$ cat src/rtl/default_slave_param.sv
// AHB default slave: answers transfers to unmapped address space.
// Configurable ERROR or OKAY response, with a small status block that records
// the most recent unmapped access and counts accepted ones (saturating).
//
// state   | meaning
// --------+-----------------------------------------------------------
// ST_IDLE | no response pending; zero-wait OKAY
// ST_ERR1 | first ERROR cycle: wait state (HREADYOUT=0, HRESP=1)
// ST_ERR2 | second ERROR cycle: completes (HREADYOUT=1, HRESP=1)
module default_slave_param #(
  parameter int DATA_WIDTH = 64,
  parameter int ERR_MODE   = 1,
  parameter int CNT_WIDTH  = 8
) (
  input  logic                  HCLK,
  input  logic                  HRESET,
  input  logic                  HSEL,
  input  logic                  HREADY,
  input  logic                  HWRITE,
  input  logic [1:0]            HTRANS,
  input  logic [2:0]            HSIZE,
  input  logic [2:0]            HBURST,
  input  logic [3:0]            HPROT,
  input  logic                  HMASTLOCK,
  input  logic [31:0]           HADDR,
  input  logic [DATA_WIDTH-1:0] HWDATA,
  input  logic                  clr_status,
  output logic                  HREADYOUT,
  output logic                  HRESP,
  output logic [DATA_WIDTH-1:0] HRDATA,
  output logic [CNT_WIDTH-1:0]  err_count,
  output logic                  err_valid,
  output logic [31:0]           err_addr,
  output logic                  err_write,
  output logic [2:0]            err_size
);

  typedef enum logic [1:0] {
    ST_IDLE = 2'b00,
    ST_ERR1 = 2'b01,
    ST_ERR2 = 2'b10
  } state_t;

  state_t state;
  state_t state_nxt;
  logic   accept;

  localparam logic [CNT_WIDTH-1:0] CNT_MAX = '1;
  localparam logic [CNT_WIDTH-1:0] CNT_ONE = CNT_WIDTH'(1);

  // Write data, burst, protection and lock carry no meaning for this slave;
  // HTRANS[0] only distinguishes SEQ/NONSEQ and BUSY/IDLE, both irrelevant here.
  logic unused_inputs;
  assign unused_inputs = ^{HWDATA, HBURST, HPROT, HMASTLOCK, HTRANS[0]};

  // The wait state forces HREADY low on the bus, so nothing is taken in ST_ERR1.
  assign accept = HSEL && HREADY && HTRANS[1] && (state != ST_ERR1);

  assign HRDATA = '0;

  // State register; reset aborts any ERROR response in flight.
  always_ff @(posedge HCLK or negedge HRESET) begin
    if (!HRESET) state <= ST_IDLE;
    else         state <= state_nxt;
  end

  // Next-state logic; in OKAY mode the FSM never leaves ST_IDLE.
  always_comb begin
    state_nxt = state;
    if (ERR_MODE == 0) begin
      state_nxt = ST_IDLE;
    end else begin
      case (state)
        ST_IDLE: state_nxt = accept ? ST_ERR1 : ST_IDLE;
        ST_ERR1: state_nxt = ST_ERR2;
        ST_ERR2: state_nxt = accept ? ST_ERR1 : ST_IDLE;
        default: state_nxt = ST_IDLE;
      endcase
    end
  end

  // Bus response decoded purely from the state register.
  always_comb begin
    HREADYOUT = 1'b1;
    HRESP     = 1'b0;
    case (state)
      ST_ERR1: begin
        HREADYOUT = 1'b0;
        HRESP     = 1'b1;
      end
      ST_ERR2: begin
        HREADYOUT = 1'b1;
        HRESP     = 1'b1;
      end
      default: begin
        HREADYOUT = 1'b1;
        HRESP     = 1'b0;
      end
    endcase
  end

  // Status capture and saturating count; an accept takes priority over a clear.
  always_ff @(posedge HCLK or negedge HRESET) begin
    if (!HRESET) begin
      err_count <= '0;
      err_valid <= 1'b0;
      err_addr  <= '0;
      err_write <= 1'b0;
      err_size  <= '0;
    end else if (accept) begin
      err_valid <= 1'b1;
      err_addr  <= HADDR;
      err_write <= HWRITE;
      err_size  <= HSIZE;
      if (clr_status)               err_count <= CNT_ONE;
      else if (err_count != CNT_MAX) err_count <= err_count + CNT_ONE;
    end else if (clr_status) begin
      err_count <= '0;
      err_valid <= 1'b0;
    end
  end

endmodule

$ cat config.mk
export PLATFORM = asap7
export DESIGN_NAME = default_slave_param
export DESIGN_NICKNAME = d
export VERILOG_FILES = /design/src/rtl/default_slave_param.sv
export SDC_FILE = /design/constraint.sdc
export NUM_CORES = 1
export LEC_CHECK = 0
export BUFFER_PORTS_ARGS = -buffer_cell BUFx2_ASAP7_75t_R
export CORE_MARGIN = 0.5
export CORE_UTILIZATION = 45
export CORNER = BC
export CTS_CLUSTER_DIAMETER = 40
export DETAILED_ROUTE_END_ITERATION = 16
export MAX_ROUTING_LAYER = M5
export PLACE_DENSITY = 0.9
export SLEW_MARGIN = 20
export SYNTH_ARGS = -nofsm -noshare
export SYNTH_HDL_FRONTEND = slang
export SYNTH_SLANG_ARGS = --single-unit
$ cat constraint.sdc
# times in ps, capacitances in fF
create_clock -name HCLK -period 360 [get_ports HCLK]
set_input_delay 72 -clock HCLK [delete_from_list [all_inputs] [get_ports HCLK]]
set_output_delay 72 -clock HCLK [all_outputs]
set_load 5 [all_outputs]
==> results of run 1 <==
## logic make-up after synthesis
kind of cell              Yosys count
DFF                                47
xor gates and xnor gates            1
AOI/OAI and AO/OA                  51
other                               2
buffers and inverters             125
and+or+nand+nor                    55
## state kept, by name, summed over array words and instances (netlist names)
| name | count |
|---|---|
| err_addr | 32 |
| err_count | 8 |
| err_size | 3 |
| state | 2 |
| err_valid | 1 |
| err_write | 1 |
## placed cells by master, fill, tap and decap left out, drive strengths merged
cell type,synthesis,routed
NOR3,1,1
NOR2,1,1
OR2,2,2
INV,52,53
OAI21,2,2
OA21,6,6
OR3,4,4
TIELO,1,64
AOI221,1,1
AND2,36,36
AND3,5,5
AO31,1,1
OR4,3,3
XOR2,1,1
AOI21,2,2
OA221,1,1
OR5,1,1
DFFASRHQN,47,47
BUF,73,96
OA211,1,1
AO21,37,37
NAND2,2,2
TIEHI,1,47
## final timing paths
check	endpoint	slack (ps)	cells after the start
worst max-delay path	HRESP	134	2
worst min-delay path	err_count[7]$_DFFE_PN0P_	39	2
worst max register to register	err_write$_DFFE_PN0P_	155	4
worst min register to register	err_count[7]$_DFFE_PN0P_	44	1
max in group asynchronous	err_addr[12]$_DFFE_PN0P_	272	1
min in group asynchronous	err_addr[27]$_DFFE_PN0P_	58	1
## metal layers
metal / wire length (um) / part of all wire [%] / GRT usage, %
M2: 222 / 34 / 17.5
M3: 287 / 44 / 15.7
M4: 89 / 14 / 3.64
M5: 53 / 8.1 / 3.53
M6: 0 / 0 / -
M7: 0 / 0 / -
## metrics by stage
step	instances	hold WS, ps	instance area, um^2	power, uW	setup WS, ps
finish	478	39.2	44.4	495	134
global route	478	37.5	44.4	510	129
floorplan	390	40.2	40.5	349	172
detailed placement	470	43.4	43.5	385	128
CTS	478	38.5	44.4	498	133
global placement	470	41.9	43.5	383	130
## cell type report
| class | count | share of cell area (%) |
|---|---|---|
| multi-input combinational | 107 | 23.0 |
| timing repair buffer | 89 | 14.7 |
| clock buffer | 7 | 1.74 |
| inverter | 52 | 5.12 |
| clock inverter | 1 | 0.164 |
| tap | 64 | 4.20 |
| tie | 111 | 10.9 |
| sequential | 47 | 40.1 |
## cells in the mapped netlist (all sizes together), types with 2 or more instances
| cell | count |
|---|---|
| BUF | 73 |
| INV | 52 |
| DFFASRHQN | 47 |
| AO21 | 37 |
| AND2 | 36 |
| OA21 | 6 |
| AND3 | 5 |
| OR3 | 4 |
| OR4 | 3 |
| AOI21 | 2 |
| NAND2 | 2 |
| OAI21 | 2 |
| OR2 | 2 |
## worst max-delay path: cells and delay by family (launching register included)
family / cells / cell delay [ps]
xor gates and xnor gates: 1 / 32
buffers and inverters: 1 / 19
DFF: 1 / 62
## power groups by stage
stage | sequential (uW) | clock (uW) | combinational [uW]
3_3_place_gp | 200 | 0 | 184
6_report | 195 | 114 | 186
4_1_cts | 195 | 116 | 186
3_5_place_dp | 200 | 0 | 185
5_1_grt | 197 | 120 | 194
2_1_floorplan | 199 | 0 | 150
==> results.ini, run 1 <==
[status]
outcome=completed

[setup_path]
path_class=reg -> out
cp_data_arrival_time_ps=154
r2r-start=state[1]$_DFF_PN0_
startpoint=state[0]$_DFF_PN0_
critPathMaxStageDelay_ps=62
crit_path_top_delay_cell=DFFASRHQNx1
worstPathCellList=XOR2x2, BUFx2
startpoint_type=flip-flop
cp-end-kind=output pin
required_ps=288
critPathMaxFanout=6

[cells_and_area]
antennaDiodeCount=0
layout-area-overhead-vs-synth_pct=24.0
n_fill_cell=402
post-route-util_pct=58.0
drive_gt1_share_pct=35.0
fin_nets=528
multi_input_area_um2=10.2
seqCellArea_um2=17.8

[clocking]
cts_tree=done
clock_path_buffers=2
cts-root-buf=BUFx2
cts_num_sinks=47
h-tree-depth=2
clk_latency_ps=41
cts_resized=0
cts-buffers-inserted=5
ctsHoldBuffers=0
cts_setup_buffers=0
clkTransAtPathRegs_ps=31

[global_routing]
grt_use_total_pct=10.6
grt_max_degree=48
overflow=0
grt_pass1_wl_um=1060
grt_pass1_vias=2476

[logic_synthesis]
ys_seq_area_share_pct=49.8
post-synth-top-area-fraction_pct=49.8
synth_compound_area_share_pct=14.3
yosys.area_share.xor_xnor_pct=0.448
synth_fa_ha_area_share_pct=0
ys_types=24
yosys_warnings=1
yosys.area_share.simple_pct=13.9
yosys.area.top_type=DFFASRHQNx1
synthesis.instances=281
synth.ff_latch_count=47
synth_area_leaders=DFFASRHQNx1, BUFx2, AO21x1
synth_comb_area_leader=buffers and inverters
async_flop_share_pct=100
synth_area_per_cell_um2=0.127
synth_ff_type=DFFASRHQNx1
syn_area_um2=35.8

[route]
drt_wl_total_um=651
vias_per_cell=5.33
drt_pass1_iterations=2
drtIter0Drc=62
remaining_drc_errors=0
vias=2550
wl_per_cell_um=1.36
ant_nets=0

[placed_design]
dp_hpwl_um=510
gp_congestion=0.574
port_buffers=88

[floorplan]
die_width_um=9.92
die_y_um=9.92
start_util_pct=46.8
rows=32
core-area_um2=76.5
die_area_um2=98.3
num_io_pins=226

[sta]
tightest_slew_ps=155
hold_viol=0
max-slew-margin-rel_pct=51.4
finalSetupTns_ps=0
rsz0062_at_grt=no
fin_crit_ps=226
clock.fmax_mhz=4420
finClkSkew_ps=4.46
slew_violations=0
final-setup-viol-count=0
period_share_pct=62.9

[power]
power_frac_clock_pct=22.9
p_leak_uw=0.0186
sw_frac_of_total_pct=39.8
p_switching_uw=197
cell_internal_pwr_uw=298
pwr-share-seq_pct=39.4
ir_drop_mv=2.75
power_density_mw_per_mm2=11100
p_comb_share_pct=37.6

[min_path]
hp-class=in -> reg
hold_start=clr_status

[job]
cap_violations=0

Note: power is estimated with default switching activity, not from simulation.
==> run 2: changes to the inputs <==
--- a/config.mk
+++ b/config.mk
@@ -7,12 +7,12 @@
 export LEC_CHECK = 0
 export BUFFER_PORTS_ARGS = -buffer_cell BUFx2_ASAP7_75t_R
 export CORE_MARGIN = 0.5
-export CORE_UTILIZATION = 45
+export CORE_UTILIZATION = 41
 export CORNER = BC
 export CTS_CLUSTER_DIAMETER = 40
 export DETAILED_ROUTE_END_ITERATION = 16
 export MAX_ROUTING_LAYER = M5
-export PLACE_DENSITY = 0.9
+export PLACE_DENSITY = 0.83
 export SLEW_MARGIN = 20
 export SYNTH_ARGS = -nofsm -noshare
 export SYNTH_HDL_FRONTEND = slang
==> constraint.sdc (replaced) <==
# times in ps, capacitances in fF
create_clock -name HCLK -period 220 [get_ports HCLK]
set_input_delay 44 -clock HCLK [delete_from_list [all_inputs] [get_ports HCLK]]
set_output_delay 44 -clock HCLK [all_outputs]
set_load 5 [all_outputs]
==> run 2 against run 1 <==
- register-to-register slack got worse by 120 ps
- combinational power is 63% higher
- sequential power rose by 64%
- core utilization is 5.5 points lower
- count of clock-buffer cells in the layout stayed put
- final cell count is 1.5% higher
- first-iteration DRC count down 9.7%
- sequential cell count unchanged
- global-route usage is 0.90 points lower
- final area up 0.85%
- critical path type unchanged
- highest routed layer unchanged
==> results.ini, run 2 (synthesized netlist as in run 1, its figures left out) <==
[cells_and_area]
drive_gt1_share_pct=35.5  ; +0.47 points
final_cell_mix=BUFx2, TIELOx1, INVx1
top_regs=err_addr: 32 flops, err_count: 8 flops, err_size: 3 flops
fin_nets=531  ; +0.57%
n_fill_cell=466  ; +16%
regMostFlops=err_addr
antennaDiodeCount=0  ; unchanged
layout.cells.most_common=BUFx2
layout-area-overhead-vs-synth_pct=25.1
largest_reg_flops=32  ; unchanged

[setup_path]
critPathMaxFanout=6  ; unchanged
startpoint=state[0]$_DFF_PN0_
required_ps=176  ; -112 ps
r2r_slack_ps=38  ; -116 ps
r2r-start=err_count[1]$_DFFE_PN0P_
path_class=reg -> out
cp-end-kind=output pin
startpoint_type=flip-flop
cp_data_arrival_time_ps=155  ; about the same

[clocking]
cts_setup_buffers=0  ; unchanged
clock_path_buffers=2  ; unchanged
cts_num_sinks=47  ; unchanged
cts-root-buf=BUFx2
cts_tree=done
h-tree-depth=2  ; unchanged
ctsHoldBuffers=0  ; unchanged
clk_latency_ps=41  ; about the same
clkTransAtPathRegs_ps=30  ; about the same
cts_resized=0  ; unchanged
cts-buffers-inserted=5  ; unchanged

[sta]
finalSetupTns_ps=0  ; unchanged
hold_slack_ps=11.0  ; -28.2 ps
fin_crit_ps=199
finClkSkew_ps=4.20  ; -0.261 ps
max-slew-margin-rel_pct=52.6  ; +1.1 points
hold_viol=0  ; unchanged
period_share_pct=90.3
tightest_slew_ps=152  ; -3.64 ps
clock.fmax_mhz=5030
rsz0062_at_grt=no
finalWorstSetupSlack_ps=21.3  ; -112 ps
slew_violations=0  ; unchanged
final-setup-viol-count=0  ; unchanged

[route]
m2_length_um=213  ; -4.1%
wl_per_cell_um=1.33  ; -2.5%
drt_wl_total_um=644  ; -1.1%
drtIter0Drc=56  ; -9.7%
dr_wl_m3_um=287  ; unchanged
vias_per_cell=5.24  ; -1.8%
ant_nets=0  ; unchanged
remaining_drc_errors=0  ; unchanged
vias=2540  ; -0.39%
wl_m4_um=91  ; +2.2%
drt_pass1_iterations=4  ; +2

[floorplan]
die_area_um2=107  ; +8.8%
start_util_pct=42.0  ; -4.8 points
num_io_pins=226  ; unchanged
die_width_um=10.3  ; +4.3%
core-area_um2=85.3  ; +11%
die_y_um=10.3  ; +4.3%
rows=34  ; +6.3%

[power]
p_leak_uw=0.0189  ; +1.6%
power_uw=809  ; +64%
power_density_mw_per_mm2=18100  ; +62%
ir_drop_mv=3.94  ; +43%

[global_routing]
grt_max_degree=48  ; unchanged
grt_pass1_vias=2498  ; +0.89%
grt_pass1_wl_um=1060  ; unchanged
grt_use_total_pct=9.73  ; -0.90 points
overflow=0  ; unchanged

[placed_design]
dp_hpwl_um=510  ; unchanged
pre_cts_slack_ps=37.8  ; -90.4 ps
port_buffers=88  ; unchanged
gp_congestion=0.575  ; +0.19%

[min_path]
hold_start=clr_status
hp-class=in -> reg

[job]
cap_violations=0  ; unchanged

[status]
outcome=completed

## run 2: changes by cell type in the layout (fill, tap and decap cells not counted)
cell | before | now
BUFx3 | 1 | 4
## run 2: power by group
part / total (uW) / switching, uW / internal [uW]
registers: 319 / 15.5 / 304
logic: 304 / 205 / 99.4
clock network: 186 / 101 / 85.0
total: 809 / 321 / 488
## run 2: layout make-up
cell class | count | area [um^2] | share of cell area (%)
inverter | 52 | 2.27 | 5.08
multi-input combinational | 107 | 10.2 | 22.8
tie | 111 | 4.86 | 10.8
tap | 68 | 1.98 | 4.43
clock inverter | 1 | 0.0729 | 0.163
timing repair buffer | 92 | 6.77 | 15.1
sequential | 47 | 17.8 | 39.8
clock buffer | 7 | 0.773 | 1.73
## run 2: metal layers
layer	track usage (%)	share of wire, %
M2	15.4	33
M3	14.2	45
M4	3.79	14
M5	3.66	8.2
M6	-	0
M7	-	0
## run 2: critical path, stage by stage, from the launching register on
cell	delay (ps)
DFFASRHQNx1	62
XOR2x2	32
BUFx2	19
## run 2: metrics by stage
step / std cells / utilization [%] / area (um^2)
floorplan: 390 / - / 40.5
CTS: 485 / 52.5 / 44.8
finish: 485 / 52.5 / 44.8
global route: 485 / 52.5 / 44.8
global placement: 477 / 51.5 / 43.9
detailed placement: 477 / 51.5 / 43.9
## run 2: final timing paths
check / cells after the start / end
max: 2 / HRESP
min: 2 / err_count[7]$_DFFE_PN0P_
max reg2reg: 4 / err_count[6]$_DFFE_PN0P_
min reg2reg: 1 / err_count[7]$_DFFE_PN0P_
max in group asynchronous: 1 / err_addr[5]$_DFFE_PN0P_
min in group asynchronous: 1 / err_count[6]$_DFFE_PN0P_
==> run 3: changes to the inputs <==
--- a/config.mk
+++ b/config.mk
@@ -5,12 +5,13 @@
 export SDC_FILE = /design/constraint.sdc
 export NUM_CORES = 1
 export LEC_CHECK = 0
-export BUFFER_PORTS_ARGS = -buffer_cell BUFx2_ASAP7_75t_R
+export CORE_ASPECT_RATIO = 0.6
 export CORE_MARGIN = 0.5
-export CORE_UTILIZATION = 41
+export CORE_UTILIZATION = 63
 export CORNER = BC
 export CTS_CLUSTER_DIAMETER = 40
 export DETAILED_ROUTE_END_ITERATION = 16
+export DONT_BUFFER_PORTS = 1
 export MAX_ROUTING_LAYER = M5
 export PLACE_DENSITY = 0.83
 export SLEW_MARGIN = 20
==> run 3 against run 2 <==
- first-iteration DRC count unchanged
- global-route usage is 3.1 points higher
- count of clock-buffer cells in the layout unchanged
- clock skew down 0.89 ps
- total power shrank 8.1%
- largest cell class unchanged
==> results.ini, run 3 (synthesized netlist as in run 1, its figures left out) <==
[route]
m2_length_um=199  ; -6.6%
drtIter0Drc=56  ; unchanged
drt_pass1_iterations=2  ; -2
remaining_drc_errors=0  ; unchanged
wl_per_cell_um=1.56  ; +17%
vias=2204  ; -13%
wl_m4_um=106  ; +16%
vias_per_cell=5.89  ; +13%
ant_nets=0  ; unchanged
drt_wl_total_um=583  ; -9.5%
dr_wl_m3_um=216  ; -25%

[sta]
clock.fmax_mhz=5350  ; +6.2%
fin_crit_ps=187  ; -11.7 ps
hold_viol=0  ; unchanged
max-slew-margin-rel_pct=51.7  ; -0.92 points
final-setup-viol-count=0  ; unchanged
finalSetupTns_ps=0  ; unchanged
finClkSkew_ps=3.31  ; -0.888 ps
rsz0062_at_grt=no
slew_violations=0  ; unchanged
period_share_pct=85.0  ; -5.3 points
hold_slack_ps=8.89  ; -2.14 ps
tightest_slew_ps=155  ; +2.96 ps
finalWorstSetupSlack_ps=33.0  ; +11.7 ps

[floorplan]
rows=21  ; -38%
die_area_um2=73.4  ; -31%
start_util_pct=65.3  ; +23 points
num_io_pins=226  ; unchanged
die_y_um=6.84  ; -34%
core-area_um2=54.8  ; -36%
die_width_um=10.7  ; +3.8%

[clocking]
cts_setup_buffers=0  ; unchanged
ctsHoldBuffers=2  ; +2
cts-root-buf=BUFx2
clk_latency_ps=41  ; about the same
cts-buffers-inserted=5  ; unchanged
cts_num_sinks=47  ; unchanged
h-tree-depth=2  ; unchanged
cts_resized=0  ; unchanged
clkTransAtPathRegs_ps=30  ; about the same
cts_tree=done
clock_path_buffers=2  ; unchanged

[setup_path]
crit_path_top_delay_cell=DFFASRHQNx1
worstPathCellList=XOR2x2
critPathMaxFanout=6  ; unchanged
cp-end-kind=output pin
required_ps=176  ; about the same
critPathMaxStageDelay_ps=62  ; about the same
path_delay_family=flip-flops
path_class=reg -> out
crit_buf_inv=0  ; -1
cp_data_arrival_time_ps=143  ; -12 ps
startpoint_type=flip-flop

[cells_and_area]
final_cell_mix=TIELOx1, INVx1, DFFASRHQNx1, TIEHIx1, AO21x1
layout.cells.most_common=TIELOx1
fin_nets=446  ; -16%
post-route-util_pct=69.0  ; +17 points
largest_reg_flops=32  ; unchanged
top_regs=err_addr: 32 flops, err_count: 8 flops, err_size: 3 flops
antennaDiodeCount=0  ; unchanged
drive_gt1_share_pct=19.0  ; -17 points
layout-area-overhead-vs-synth_pct=5.71
regMostFlops=err_addr

[power]
p_leak_uw=0.0151  ; -20%
power_uw=744  ; -8.1%
power_density_mw_per_mm2=19700  ; +8.8%
ir_drop_mv=8.83  ; +120%

[global_routing]
grt_pass1_vias=1965  ; -21%
grt_max_degree=48  ; unchanged
grt_use_total_pct=12.8  ; +3.1 points
grt_pass1_wl_um=875  ; -17%
overflow=0  ; unchanged

[placed_design]
pre_cts_slack_ps=36.3  ; -1.51 ps
dp_hpwl_um=463  ; -9.1%
port_buffers=0  ; -100%
gp_congestion=0.593  ; +3.1%

[status]
outcome=completed

[job]
cap_violations=0  ; unchanged

[min_path]
hp-class=in -> reg

[run 3: stage by stage]
step / std cells / cell area, um^2
after floorplan: 390 / 40.5
after global placement: 364 / 36.8
after detailed placement: 364 / 36.8
after CTS: 374 / 37.8
after global routing: 374 / 37.8
final: 374 / 37.8
[run 3: final timing paths]
check / startpoint / to / slack (ps) / depth (start not counted)
setup / recovery: state[0]$_DFF_PN0_ / HRESP / 33 / 1
min in group asynchronous: HRESET / state[1]$_DFF_PN0_ / 24 / 1
max in group asynchronous: HRESET / err_addr[23]$_DFFE_PN0P_ / 158 / 1
setup reg to reg: state[1]$_DFF_PN0_ / err_count[4]$_DFFE_PN0P_ / 37 / 5
hold reg to reg: err_count[7]$_DFFE_PN0P_ / err_count[7]$_DFFE_PN0P_ / 43 / 1
hold / removal: clr_status / err_count[7]$_DFFE_PN0P_ / 9 / 2
[run 3: routing by layer]
metal / vias up / track usage [%] / share of wire [%]
M1: 780 / - / -
M2: 1093 / 24.1 / 34
M3: 244 / 16.4 / 37
M4: 87 / 4.52 / 18
M5: 0 / 4.30 / 10
M6: 0 / - / 0
M7: - / - / 0
[run 3: layout make-up]
| type | count | area [um^2] |
|---|---|---|
| Multi-Input combinational cell | 107 | 10.2 |
| Clock buffer | 7 | 0.773 |
| Inverter | 52 | 2.27 |
| Fill cell | 309 | 17.0 |
| Tap cell | 42 | 1.22 |
| Timing Repair Buffer | 7 | 0.583 |
| Tie cell | 111 | 4.86 |
| Sequential cell | 47 | 17.8 |
| Clock inverter | 1 | 0.0729 |
[run 3: report_power, final]
part	switching, uW	internal (uW)
Sequential	15.8	304
Clock	101	84.9
Combinational	189	48.7
